### src/rtl/telemetry_sched_if.sv
// Handshake and data bundle between the telemetry scheduler, the sensor registers and the UART
// transmitter. The master side supplies readings and tx_done; the slave side is the scheduler.
interface telemetry_sched_if;
  logic        en;
  logic [11:0] batt;
  logic [11:0] curr;
  logic [11:0] torque;
  logic        tx_done;
  logic        trmt;
  logic [7:0]  tx_data;
  logic        busy;
  logic        ovr;

  modport master (
    output en,
    output batt,
    output curr,
    output torque,
    output tx_done,
    input  trmt,
    input  tx_data,
    input  busy,
    input  ovr
  );

  modport slave (
    input  en,
    input  batt,
    input  curr,
    input  torque,
    input  tx_done,
    output trmt,
    output tx_data,
    output busy,
    output ovr
  );
endinterface

### src/rtl/telemetry_sched.sv
// Periodic telemetry scheduler: snapshots battery/current/torque on a free-running tick and
// sends an 8-byte framed packet to the UART transmitter using its trmt/tx_done handshake.
module telemetry_sched #(
  parameter int unsigned FAST_SIM = 1
) (
  input logic              clk,
  input logic              rst,
  telemetry_sched_if.slave tel
);

  localparam int unsigned TmrW = (FAST_SIM != 0) ? 12 : 20;
  localparam logic [TmrW-1:0] TmrOne = 1;

  // StLoad is the one-cycle register-update slot between a byte's tx_done and the next trmt.
  typedef enum logic [1:0] {
    StIdle,
    StXmit,
    StWait,
    StLoad
  } state_e;

  state_e            state_q, state_d;
  logic [TmrW-1:0]   tmr_q;
  logic              tick;
  logic [2:0]        idx_q, idx_d;
  logic [11:0]       batt_s_q, batt_s_d;
  logic [11:0]       curr_s_q, curr_s_d;
  logic [11:0]       torque_s_q, torque_s_d;
  logic [7:0]        tx_data_q, tx_data_d;
  logic              trmt_q;
  logic              busy_q;
  logic              ovr_q, ovr_d;

  function automatic logic [7:0] pkt_byte(input logic [2:0]  i,
                                           input logic [11:0] b,
                                           input logic [11:0] c,
                                           input logic [11:0] t);
    logic [7:0] byte_v;
    case (i)
      3'd0:    byte_v = 8'hAA;
      3'd1:    byte_v = 8'h55;
      3'd2:    byte_v = {4'h0, b[11:8]};
      3'd3:    byte_v = b[7:0];
      3'd4:    byte_v = {4'h0, c[11:8]};
      3'd5:    byte_v = c[7:0];
      3'd6:    byte_v = {4'h0, t[11:8]};
      default: byte_v = t[7:0];
    endcase
    return byte_v;
  endfunction

  assign tick = &tmr_q;

  always_comb begin
    state_d    = state_q;
    idx_d      = idx_q;
    batt_s_d   = batt_s_q;
    curr_s_d   = curr_s_q;
    torque_s_d = torque_s_q;
    tx_data_d  = tx_data_q;
    ovr_d      = 1'b0;

    unique case (state_q)
      StIdle: begin
        if (tick && tel.en) begin
          batt_s_d   = tel.batt;
          curr_s_d   = tel.curr;
          torque_s_d = tel.torque;
          idx_d      = 3'd0;
          tx_data_d  = 8'hAA;
          state_d    = StXmit;
        end
      end
      StXmit: begin
        state_d = StWait;
      end
      StWait: begin
        if (tel.tx_done) begin
          if (idx_q == 3'd7) begin
            state_d = StIdle;
          end else begin
            idx_d   = idx_q + 3'd1;
            state_d = StLoad;
          end
        end
      end
      StLoad: begin
        // tx_data changes together with trmt so it stays stable across a whole byte.
        tx_data_d = pkt_byte(idx_q, batt_s_q, curr_s_q, torque_s_q);
        state_d   = StXmit;
      end
      default: begin
        state_d = StIdle;
      end
    endcase

    if (tick && tel.en && (state_q != StIdle)) begin
      ovr_d = 1'b1;
    end
  end

  always_ff @(posedge clk) begin
    if (rst) begin
      state_q    <= StIdle;
      tmr_q      <= '0;
      idx_q      <= 3'd0;
      batt_s_q   <= 12'h000;
      curr_s_q   <= 12'h000;
      torque_s_q <= 12'h000;
      tx_data_q  <= 8'h00;
      trmt_q     <= 1'b0;
      busy_q     <= 1'b0;
      ovr_q      <= 1'b0;
    end else begin
      state_q    <= state_d;
      tmr_q      <= tmr_q + TmrOne;
      idx_q      <= idx_d;
      batt_s_q   <= batt_s_d;
      curr_s_q   <= curr_s_d;
      torque_s_q <= torque_s_d;
      tx_data_q  <= tx_data_d;
      trmt_q     <= (state_d == StXmit);
      busy_q     <= (state_d != StIdle);
      ovr_q      <= ovr_d;
    end
  end

  assign tel.trmt    = trmt_q;
  assign tel.tx_data = tx_data_q;
  assign tel.busy    = busy_q;
  assign tel.ovr     = ovr_q;

endmodule

### src/flat_wrapper.sv
// flat-port wrapper written by rule: the top's interface ports become plain ports
module telemetry_sched_flat 
#(
  parameter int unsigned FAST_SIM = 1
)
  (clk, rst, tel_en, tel_batt, tel_curr, tel_torque, tel_tx_done, tel_trmt, tel_tx_data, tel_busy, tel_ovr);
  telemetry_sched_if tel_i ();
  input logic clk;
  input logic rst;
  input wire logic [$bits(tel_i.en)-1:0] tel_en;
  input wire logic [$bits(tel_i.batt)-1:0] tel_batt;
  input wire logic [$bits(tel_i.curr)-1:0] tel_curr;
  input wire logic [$bits(tel_i.torque)-1:0] tel_torque;
  input wire logic [$bits(tel_i.tx_done)-1:0] tel_tx_done;
  output wire logic [$bits(tel_i.trmt)-1:0] tel_trmt;
  output wire logic [$bits(tel_i.tx_data)-1:0] tel_tx_data;
  output wire logic [$bits(tel_i.busy)-1:0] tel_busy;
  output wire logic [$bits(tel_i.ovr)-1:0] tel_ovr;
  assign tel_i.en = tel_en;
  assign tel_i.batt = tel_batt;
  assign tel_i.curr = tel_curr;
  assign tel_i.torque = tel_torque;
  assign tel_i.tx_done = tel_tx_done;
  assign tel_trmt = tel_i.trmt;
  assign tel_tx_data = tel_i.tx_data;
  assign tel_busy = tel_i.busy;
  assign tel_ovr = tel_i.ovr;
  telemetry_sched #(.FAST_SIM(FAST_SIM)) u_core (.clk(clk), .rst(rst), .tel(tel_i));
endmodule
### config.mk
export PLATFORM = ihp-sg13g2
export DESIGN_NAME = telemetry_sched_flat
export DESIGN_NICKNAME = d
export VERILOG_FILES = /design/src/rtl/telemetry_sched_if.sv /design/src/rtl/telemetry_sched.sv /design/src/flat_wrapper.sv
export SDC_FILE = /design/constraint.sdc
export NUM_CORES = 1
export LEC_CHECK = 0
export BUFFER_PORTS_ARGS = -buffer_cell sg13g2_buf_2
export CAP_MARGIN = 20
export CORE_ASPECT_RATIO = 0.7
export CORE_MARGIN = 20
export CORE_UTILIZATION = 53
export CTS_CLUSTER_SIZE = 8
export DETAILED_ROUTE_END_ITERATION = 10
export PLACE_DENSITY = 0.77
export RECOVER_POWER = 25
export SETUP_SLACK_MARGIN = 0.3
export SLEW_MARGIN = 30
export SYNTH_ARGS = -nofsm -noshare
export SYNTH_HDL_FRONTEND = slang
export SYNTH_SLANG_ARGS = --single-unit
### constraint.sdc
create_clock -name clk -period 1.5 [get_ports clk]
set_input_delay 0.075 -clock clk [delete_from_list [all_inputs] [get_ports clk]]
set_output_delay 0.075 -clock clk [all_outputs]
set_load 0.1 [all_outputs]
## Yosys cells after proc, flatten, opt, wreduce, memory -nomap -nowiden

Index checks and enable logic that the tools add are counted.

- Bits in registers: 64
- Input bits: 40
- Output and inout bits: 11
- Logic and storage cells: 50

- Add/subtract/negate cells: 2
- Equality and inequality tests: 14
- Muxes and demuxes: 12
- Reductions and logical operators: 12

Operators with widths:

| cell | number |
|---|---|
| 8-bit case mux with 7 select lines | 1 |
| 8-bit case mux with 2 select lines | 1 |
| 12-bit by 1-bit adder with 12-bit output, second input constant | 1 |
| 3-bit equality test, second input constant | 4 |
| 12-bit AND reduction | 1 |
| 3-bit 2-to-1 mux | 3 |
| 8-bit 2-to-1 mux | 1 |
| 2-bit case mux with 4 select lines | 1 |
| 2-bit nonzero test | 4 |
| 3-bit by 2-bit equality test with 1-bit output, second input constant | 2 |
| 2-bit 2-to-1 mux | 3 |
| 3-bit case mux with 2 select lines | 1 |
| 2-bit by 1-bit equality test with 1-bit output, second input constant | 2 |
| 2-bit equality test, second input constant | 2 |
| 2-bit != test, second input constant | 2 |
| 2-bit AND reduction | 2 |
| 4-bit AND reduction | 1 |
| 3-bit by 1-bit adder with 3-bit output, second input constant | 1 |
| 3-bit by 1-bit equality test with 1-bit output, second input constant | 1 |
| 3-bit zero test | 1 |
| 1-bit logical AND | 2 |
| 2-bit zero test | 1 |
| 2-bit by 1-bit != test with 1-bit output, second input constant | 1 |
| 1-bit 2-to-1 mux | 1 |

## Logic depth before layout (Yosys ltp)

Gate-level depths: netlist of the first run.

- Depth in word-level cells: 5
- Mapped depth: 6
- Mapped depth without buffers: 4

## Least setup slack after synthesis of the first run

OpenSTA, ideal clock, no wires.

- Kind: flip-flop to flip-flop
- From: register u_core.tmr_q[0]
- To: register u_core.torque_s_q[3]
- Setup time: 0.126 ns
- Arrival time: 1.079 ns
- Required time: 1.374 ns
- Slack: 0.295 ns
- Cell stages (with the launch flop): 7
- Cell sequence: dfrbpq_1 > nand4_1 > nor4_2 > buf_2 > buf_2 > nand3_1 > a21oi_1

- Longest elaborated chain between the ends: 3

RTL lines:

| element | line | RTL |
|---|---|---|
| from (decl) | telemetry_sched.sv:23 | `logic [TmrW-1:0] tmr_q;` |
| from (signal assigned) | telemetry_sched.sv:116 | `tmr_q <= tmr_q + TmrOne;` |
| 12-bit AND reduction | telemetry_sched.sv:52 | `assign tick = &tmr_q;` |
| 1-bit logical AND | telemetry_sched.sv:65 | `if (tick && tel.en) begin` |
| 2-bit AND reduction (no source line) | -- |  |
| to (signal assigned) | telemetry_sched.sv:120 | `torque_s_q <= torque_s_d;` |
| to (decl) | telemetry_sched.sv:28 | `logic [11:0] torque_s_q, torque_s_d;` |

No other way between the ends.
A chain may end at the register's enable or synchronous reset.

## Worst setup path in the final report of the first run

- From: register u_core.tmr_q[0]
- To: register u_core.tx_data_q[5] (netlist: u_core.tel.tx_data[5])

- Longest elaborated chain between the ends: 4

RTL lines:

| element | line | RTL |
|---|---|---|
| 12-bit AND reduction | telemetry_sched.sv:52 |  |
| 1-bit logical AND | telemetry_sched.sv:65 |  |
| 2-bit by 1-bit != test with 1-bit output (no source line) | -- |  |
| 2-bit AND reduction (no source line) | -- |  |
| to (signal assigned) | telemetry_sched.sv:121 | `tx_data_q <= tx_data_d;` |
| to (decl) | telemetry_sched.sv:29 | `logic [7:0] tx_data_q, tx_data_d;` |

No other way between the ends.

==> impl_metrics.json, run 1 <==
{
  "track_usage_pct": 8.90,
  "numCtsBuffers": 17,
  "slew_violations": 0,
  "viasPerCell": 6.01,
  "fin_util_pct": 81.3,
  "synth_top_area_share_pct": 53.2,
  "cp_num_buf_inv": 3,
  "drive_gt1_share_pct": 17.0,
  "clock_power_share_pct": 33.8,
  "cts_htree_levels": 4,
  "routed-via-count": 3399,
  "area_delta_synth_final_pct": 44.2,
  "cts-root-buf": "buf_4",
  "final.period_utilization_pct": 87.3,
  "grt_pass1_wl_um": 21600,
  "top_usage_layer": "Metal2",
  "wl_per_cell_um": 25.6,
  "dr.pass1.iters": 4,
  "die_h_um": 128,
  "design.core.area_um2": 10500,
  "gr-total-overflow": 0,
  "crit_family": "buffers and inverters",
  "grt_pass1_vias": 3437,
  "initial_core_util_pct": 56.4,
  "port_buffers": 50,
  "dp_hpwl_um": 9820,
  "gp_congestion": 0.513,
  "cts_tree": "done",
  "skew_ns": 0.00443,
  "worstSetupPathType": "flip-flop to flip-flop",
  "syn_area_um2": 5900,
  "dieWidth_um": 166,
  "wl_metal3_um": 6310,
  "max_freq_mhz": 764,
  "power_frac_seq_pct": 62.1,
  "cp-end-kind": "flip-flop",
  "swShare_pct": 14.1,
  "hold_path.class": "input pin to flip-flop",
  "post_dp_cell_area_um2": 6970,
  "cp_max_fo": 4,
  "wl_metal4_um": 841,
  "final_area_um2": 8510,
  "p_sw_uw": 528,
  "synth.area.top_cells": "dfrbpq_1 53%, o21ai_1 8.0%, a21oi_1 7.7%, nand3_1 6.9%, buf_1 3.8%",
  "routedLengthmetal2_um": 7310,
  "yosysSeqAreaShare_pct": 53.2,
  "drv_fanout": 1,
  "clockBufferDepth": 2,
  "cts.sinks": 64,
  "grt_use_metal2_pct": 22.8,
  "ys_ff_latch": 64,
  "status": "complete, but fails checks",
  "routed_wl_um": 14500,
  "slowest_stage": "nor4_2",
  "initialDrtViolationCount": 196,
  "setup_viol": 0,
  "yosysWarnings": 1,
  "insertion_delay_ns": 0.34,
  "intPower_uw": 3210,
  "crit_arrival_ns": 1.49,
  "slew_headroom_pct": 83.1,
  "synth_top_area_cell": "dfrbpq_1",
  "boundaryPins": 51,
  "grt_start_max_net_pins": 17,
  "antenna_cells": 0,
  "drc": 0,
  "p_per_area_nw_per_um2": 439,
  "synth.avg_cell_area_um2": 16.5,
  "cellLeakagePower_uw": 0.196,
  "die-area_um2": 21300,
  "ys_types": 30,
  "finalHoldViolCount": 0,
  "use_metal4_pct": 0.111,
  "syn_inst": 357,
  "regToRegSetupSlack_ns": 0.19,
  "min_period_ns": 1.31,
  "violations": "fanout limit",
  "rows": 22,
  "use_metal3_pct": 14.0,
  "tap_cells": 0,
  "maxCapViolations": 0,
  "rsz0062_at_grt": "yes",
  "antenna_found_initial": 0,
  "path_cells": "nand4_1 -> buf_1 -> nor4_2 -> buf_1 -> buf_2 -> a21oi_2 -> a221oi_1",
  "peakVddDrop_v": 0.0116,
  "startpoint_type": "flip-flop",
  "crit_required_ns": 1.68,
  "pwr-share-comb_pct": 4.1,
  "final.setup.tns_ns": 0,
  "slowest_delay_ns": 0.23,
  "nets": 608,
  "clkSlewWorstSetupHoldPaths_ns": 0.03,
  "final_antenna_net_count": 0,
  "synth_ff_type": "dfrbpq_1",
  "worstMarginPinSlew_ns": 0.424,
  "cp_common_cell": "buf_1"
}
[timing repair]
action	4_1_cts	5_1_grt
setup buffers	13	8
hold endpoints to repair	37	0
setup endpoints to repair	51	51
resized for setup	28	35
pin swaps	15	41
hold buffers	37	0
[worst min-delay path, delay by kind of cell]
family	cells	cell delay, ns
buffers and inverters	2	0.21
AOI/OAI and AO/OA	1	0.05
[stage by stage]
stage	setup WS (ns)	cells	total power, uW	hold slack, ns
after global routing	0.113	566	3820	0.0305
final	0.190	566	3740	0.0288
after detailed placement	0.0694	491	2420	0.260
after global placement	0.146	491	2420	0.252
after CTS	0.292	558	3740	0.0186
after floorplan	0.306	420	2380	0.189
[cell usage in the layout (no fill, tap or decap), drive strengths merged]
cell / n
xor2: 5
nor2b: 7
and2: 4
dlygate4sd3: 37
a21oi: 50
nand3b: 2
mux2: 5
a221oi: 9
and3: 1
nand4: 4
or4: 1
nand2: 12
nand2b: 12
inv: 7
or3: 3
or2: 4
nand3: 45
buf: 143
and4: 1
nor3: 5
xnor2: 4
mux4: 1
dfrbpq: 64
nor4: 2
a22oi: 2
a21o: 3
nor2: 17
tiehi: 64
o21ai: 52
[state kept, by name, indices dropped and copies added, names as in the netlist]
| register | flops |
|---|---|
| u_core.state_q | 2 |
| u_core.tel.busy | 1 |
| u_core.tel.ovr | 1 |
| u_core.torque_s_q | 12 |
| u_core.batt_s_q | 12 |
| u_core.tel.trmt | 1 |
| u_core.idx_q | 3 |
| u_core.curr_s_q | 12 |
| u_core.tel.tx_data | 8 |
| u_core.tmr_q | 12 |
[Yosys cell counts, types with 7 or more instances]
master,n
a221oi_1,9
nand2b_1,12
a21oi_1,50
nand3_1,45
nor2_1,17
o21ai_1,52
dfrbpq_1,64
nor2b_1,7
nand2_1,12
buf_1,31
inv_1,7
[cells by family after synthesis]
group | Yosys count | synth area share [%]
XOR/XNOR | 9 | 2.21
other | 1 | 0.123
AO/OA/AOI/OAI | 116 | 18.9
AND/OR/NAND/NOR | 120 | 18.5
buffers and inverters | 41 | 4.92
flip-flops | 64 | 53.2
multiplexers | 6 | 2.18
[final timing paths]
path | start | end | cells past startpoint
max | u_core.tmr_q[0] | u_core.tel.tx_data[5] | 7
min | rst | u_core.batt_s_q[8] | 3
max reg2reg | u_core.tmr_q[0] | u_core.tel.tx_data[5] | 7
min reg2reg | u_core.tel.tx_data[1] | u_core.tel.tx_data[1] | 2
[power groups by stage]
stage | clock (uW) | sequential [uW] | combinational [uW]
global route | 1340 | 2320 | 164
global placement | 0 | 2340 | 77.1
CTS | 1270 | 2320 | 142
finish | 1260 | 2320 | 152
floorplan | 0 | 2340 | 34.5
detailed placement | 0 | 2340 | 78.2
[cell type report]
cell class | count | area, um^2
clock buffer | 17 | 392
fill | 380 | 1950
inverter | 7 | 38.1
multi-input combinational | 251 | 2500
sequential | 64 | 3150
tie | 64 | 464
timing repair buffer | 163 | 1960
[routing by layer]
layer,up-vias,share of wire (%)
Metal1,1683,-
Metal4,0,5.8
Metal5,-,0
Metal2,1563,51
Metal3,153,44
Note: power is estimated with default switching activity, not from simulation.
==> inputs of run 2 (changes only) <==
Settings changed: CTS_BUF_LIST set to sg13g2_buf_8.
==> run 2 against run 1 <==
Effect of this change: the run still ends with fanout limit unresolved; sequential power about the same; cell count decreased by 6.4%; maximum frequency increased by 0.70%; wire length decreased by 7.4%; worst hold slack improved by 0.0031 ns; non-clock buffer count decreased by 36; cell area decreased by 6.8%; combinational power decreased by 41%.
==> impl_metrics.json, run 2 (synthesis results as in run 1) <==
{
  "slowest_stage": "or4_1",
  "cellLeakagePower_uw": 0.212,
  "final_antenna_net_count": 0,
  "peakVddDrop_v": 0.00664,
  "nets": 572,
  "routed-via-count": 3162,
  "gp_congestion": 0.513,
  "initialDrtViolationCount": 199,
  "wl_per_cell_um": 25.3,
  "status": "complete, but fails checks",
  "min_period_ns": 1.30,
  "max_freq_mhz": 769,
  "crit_required_ns": 1.60,
  "area_delta_synth_final_pct": 34.5,
  "slew_violations": 0,
  "design.core.area_um2": 10500,
  "die_h_um": 128,
  "hold_depth": 3,
  "antenna_cells": 0,
  "drc": 0,
  "timing.rr.start": "u_core.tmr_q[0]",
  "viasPerCell": 5.97,
  "track_usage_pct": 8.43,
  "slew_headroom_pct": 83.1,
  "boundaryPins": 51,
  "violations": "fanout limit",
  "rsz0062_at_grt": "yes",
  "rr_endpoint": "u_core.curr_s_q[11]",
  "grt_pass1_vias": 3303,
  "worstSetupPathType": "flip-flop to flip-flop",
  "startpoint": "u_core.tmr_q[0]",
  "min_from": "tel_batt[4]",
  "cts_htree_levels": 4,
  "initial_core_util_pct": 56.4,
  "cts_tree": "done",
  "cp_max_fo": 6,
  "crit_family": "buffers and inverters",
  "ctsHoldBuffers": 0,
  "skew_ns": 0.00362,
  "final_cell_mix": "64 x buf_1, 64 x tiehi, 57 x dfrbpq_1, 52 x o21ai_1",
  "finalHoldViolCount": 0,
  "final.setup.tns_ns": 0,
  "total_power_uw": 3690,
  "hold_path.class": "input pin to flip-flop",
  "tap_cells": 0,
  "cts-root-buf": "buf_8",
  "dieWidth_um": 166,
  "drv_fanout": 1,
  "drive_gt1_share_pct": 17.4,
  "slowest_delay_ns": 0.30,
  "dr.pass1.iters": 4,
  "die-area_um2": 21300,
  "p_per_area_nw_per_um2": 465,
  "cp_num_buf_inv": 4,
  "gr-total-overflow": 0,
  "rows": 22,
  "r2r_cells": 8,
  "port_buffers": 50,
  "numCtsBuffers": 17,
  "final.period_utilization_pct": 86.7,
  "maxCapViolations": 0,
  "grt_start_max_net_pins": 17,
  "antenna_found_initial": 0,
  "regToRegSetupSlack_ns": 0.20,
  "worstMarginPinSlew_ns": 0.423,
  "path_cells": "nand4_1 -> buf_1 -> or4_1 -> buf_8 -> buf_8 -> buf_1 -> o21ai_1 -> a21oi_1",
  "whs_endpoint": "u_core.batt_s_q[4]",
  "setup_viol": 0,
  "clkSlewWorstSetupHoldPaths_ns": 0.03,
  "crit_arrival_ns": 1.40,
  "insertion_delay_ns": 0.22,
  "grt_pass1_wl_um": 20300,
  "dp_hpwl_um": 9820,
  "cts.sinks": 64,
  "startpoint_type": "flip-flop",
  "routed_wl_um": 13400,
  "clockBufferDepth": 2,
  "cp-end-kind": "flip-flop"
}
[run 2: cell count changes in the layout (fill, tap and decap cells not counted), moves of 2 or more]
cell | before | now
buf_2 | 44 | 46
buf_4 | 3 | 0
dfrbpq_2 | 9 | 7
dfrbpq_1 | 55 | 57
dlygate4sd3_1 | 37 | 0
[run 2: tightest hold or removal path, cell delays in order]
cell     delay, ns
buf_2         0.06
nand3_1       0.03
a21oi_1       0.05
[run 2: layout make-up]
cell class,count,area [um^2]
Timing Repair Buffer,127,1390
Clock buffer,17,401
Multi-Input combinational cell,251,2490
Tie cell,64,464
Sequential cell,64,3150
Inverter,7,38.1
Fill cell,448,2530
[run 2: how the worst max path moves through the flow]
stage	endpoint	slack, ns	cells after the start
global route	u_core.torque_s_q[3]	0.16	8
floorplan	u_core.torque_s_q[3]	0.31	6
CTS	u_core.torque_s_q[7]	0.29	7
finish	u_core.curr_s_q[11]	0.20	8
detailed placement	u_core.batt_s_q[5]	0.07	6
global placement	u_core.batt_s_q[11]	0.15	6
[run 2: power by group]
part / switching [uW] / internal, uW
logic: 54.4 / 35.5
clock network: 453 / 821
registers: 2.70 / 2320
total: 510 / 3180
[run 2: metal layers]
| layer | vias to the layer above | track usage [%] | part of all wire (%) | wire length (um) |
|---|---|---|---|---|
| Metal2 | 1451 | 20.7 | 49 | 6610 |
| Metal5 | - | 0 | 0.47 | 63 |
| Metal3 | 99 | 13.9 | 46 | 6100 |
| Metal1 | 1605 | - | - | - |
| Metal4 | 7 | 0.0222 | 4.7 | 625 |
[run 2: what timing repair did]
action | CTS | global route
resized for setup | 31 | 30
setup buffers | 13 | 9
endpoints found under the setup margin | 51 | 49
pin swaps | 14 | 70
[run 2: per-stage QoR]
| step | hold WS [ns] | area [um^2] | setup slack [ns] | std cells | util (%) |
|---|---|---|---|---|---|
| 2_1_floorplan | 0.189 | 6360 | 0.306 | 420 | - |
| 3_3_place_gp | 0.252 | 6970 | 0.146 | 491 | 66.6 |
| 3_5_place_dp | 0.260 | 6970 | 0.0694 | 491 | 66.6 |
| 4_1_cts | 0.0185 | 7650 | 0.294 | 521 | 73.1 |
| 5_1_grt | 0.0162 | 7930 | 0.164 | 530 | 75.8 |
| 6_report | 0.0319 | 7930 | 0.200 | 530 | 75.8 |
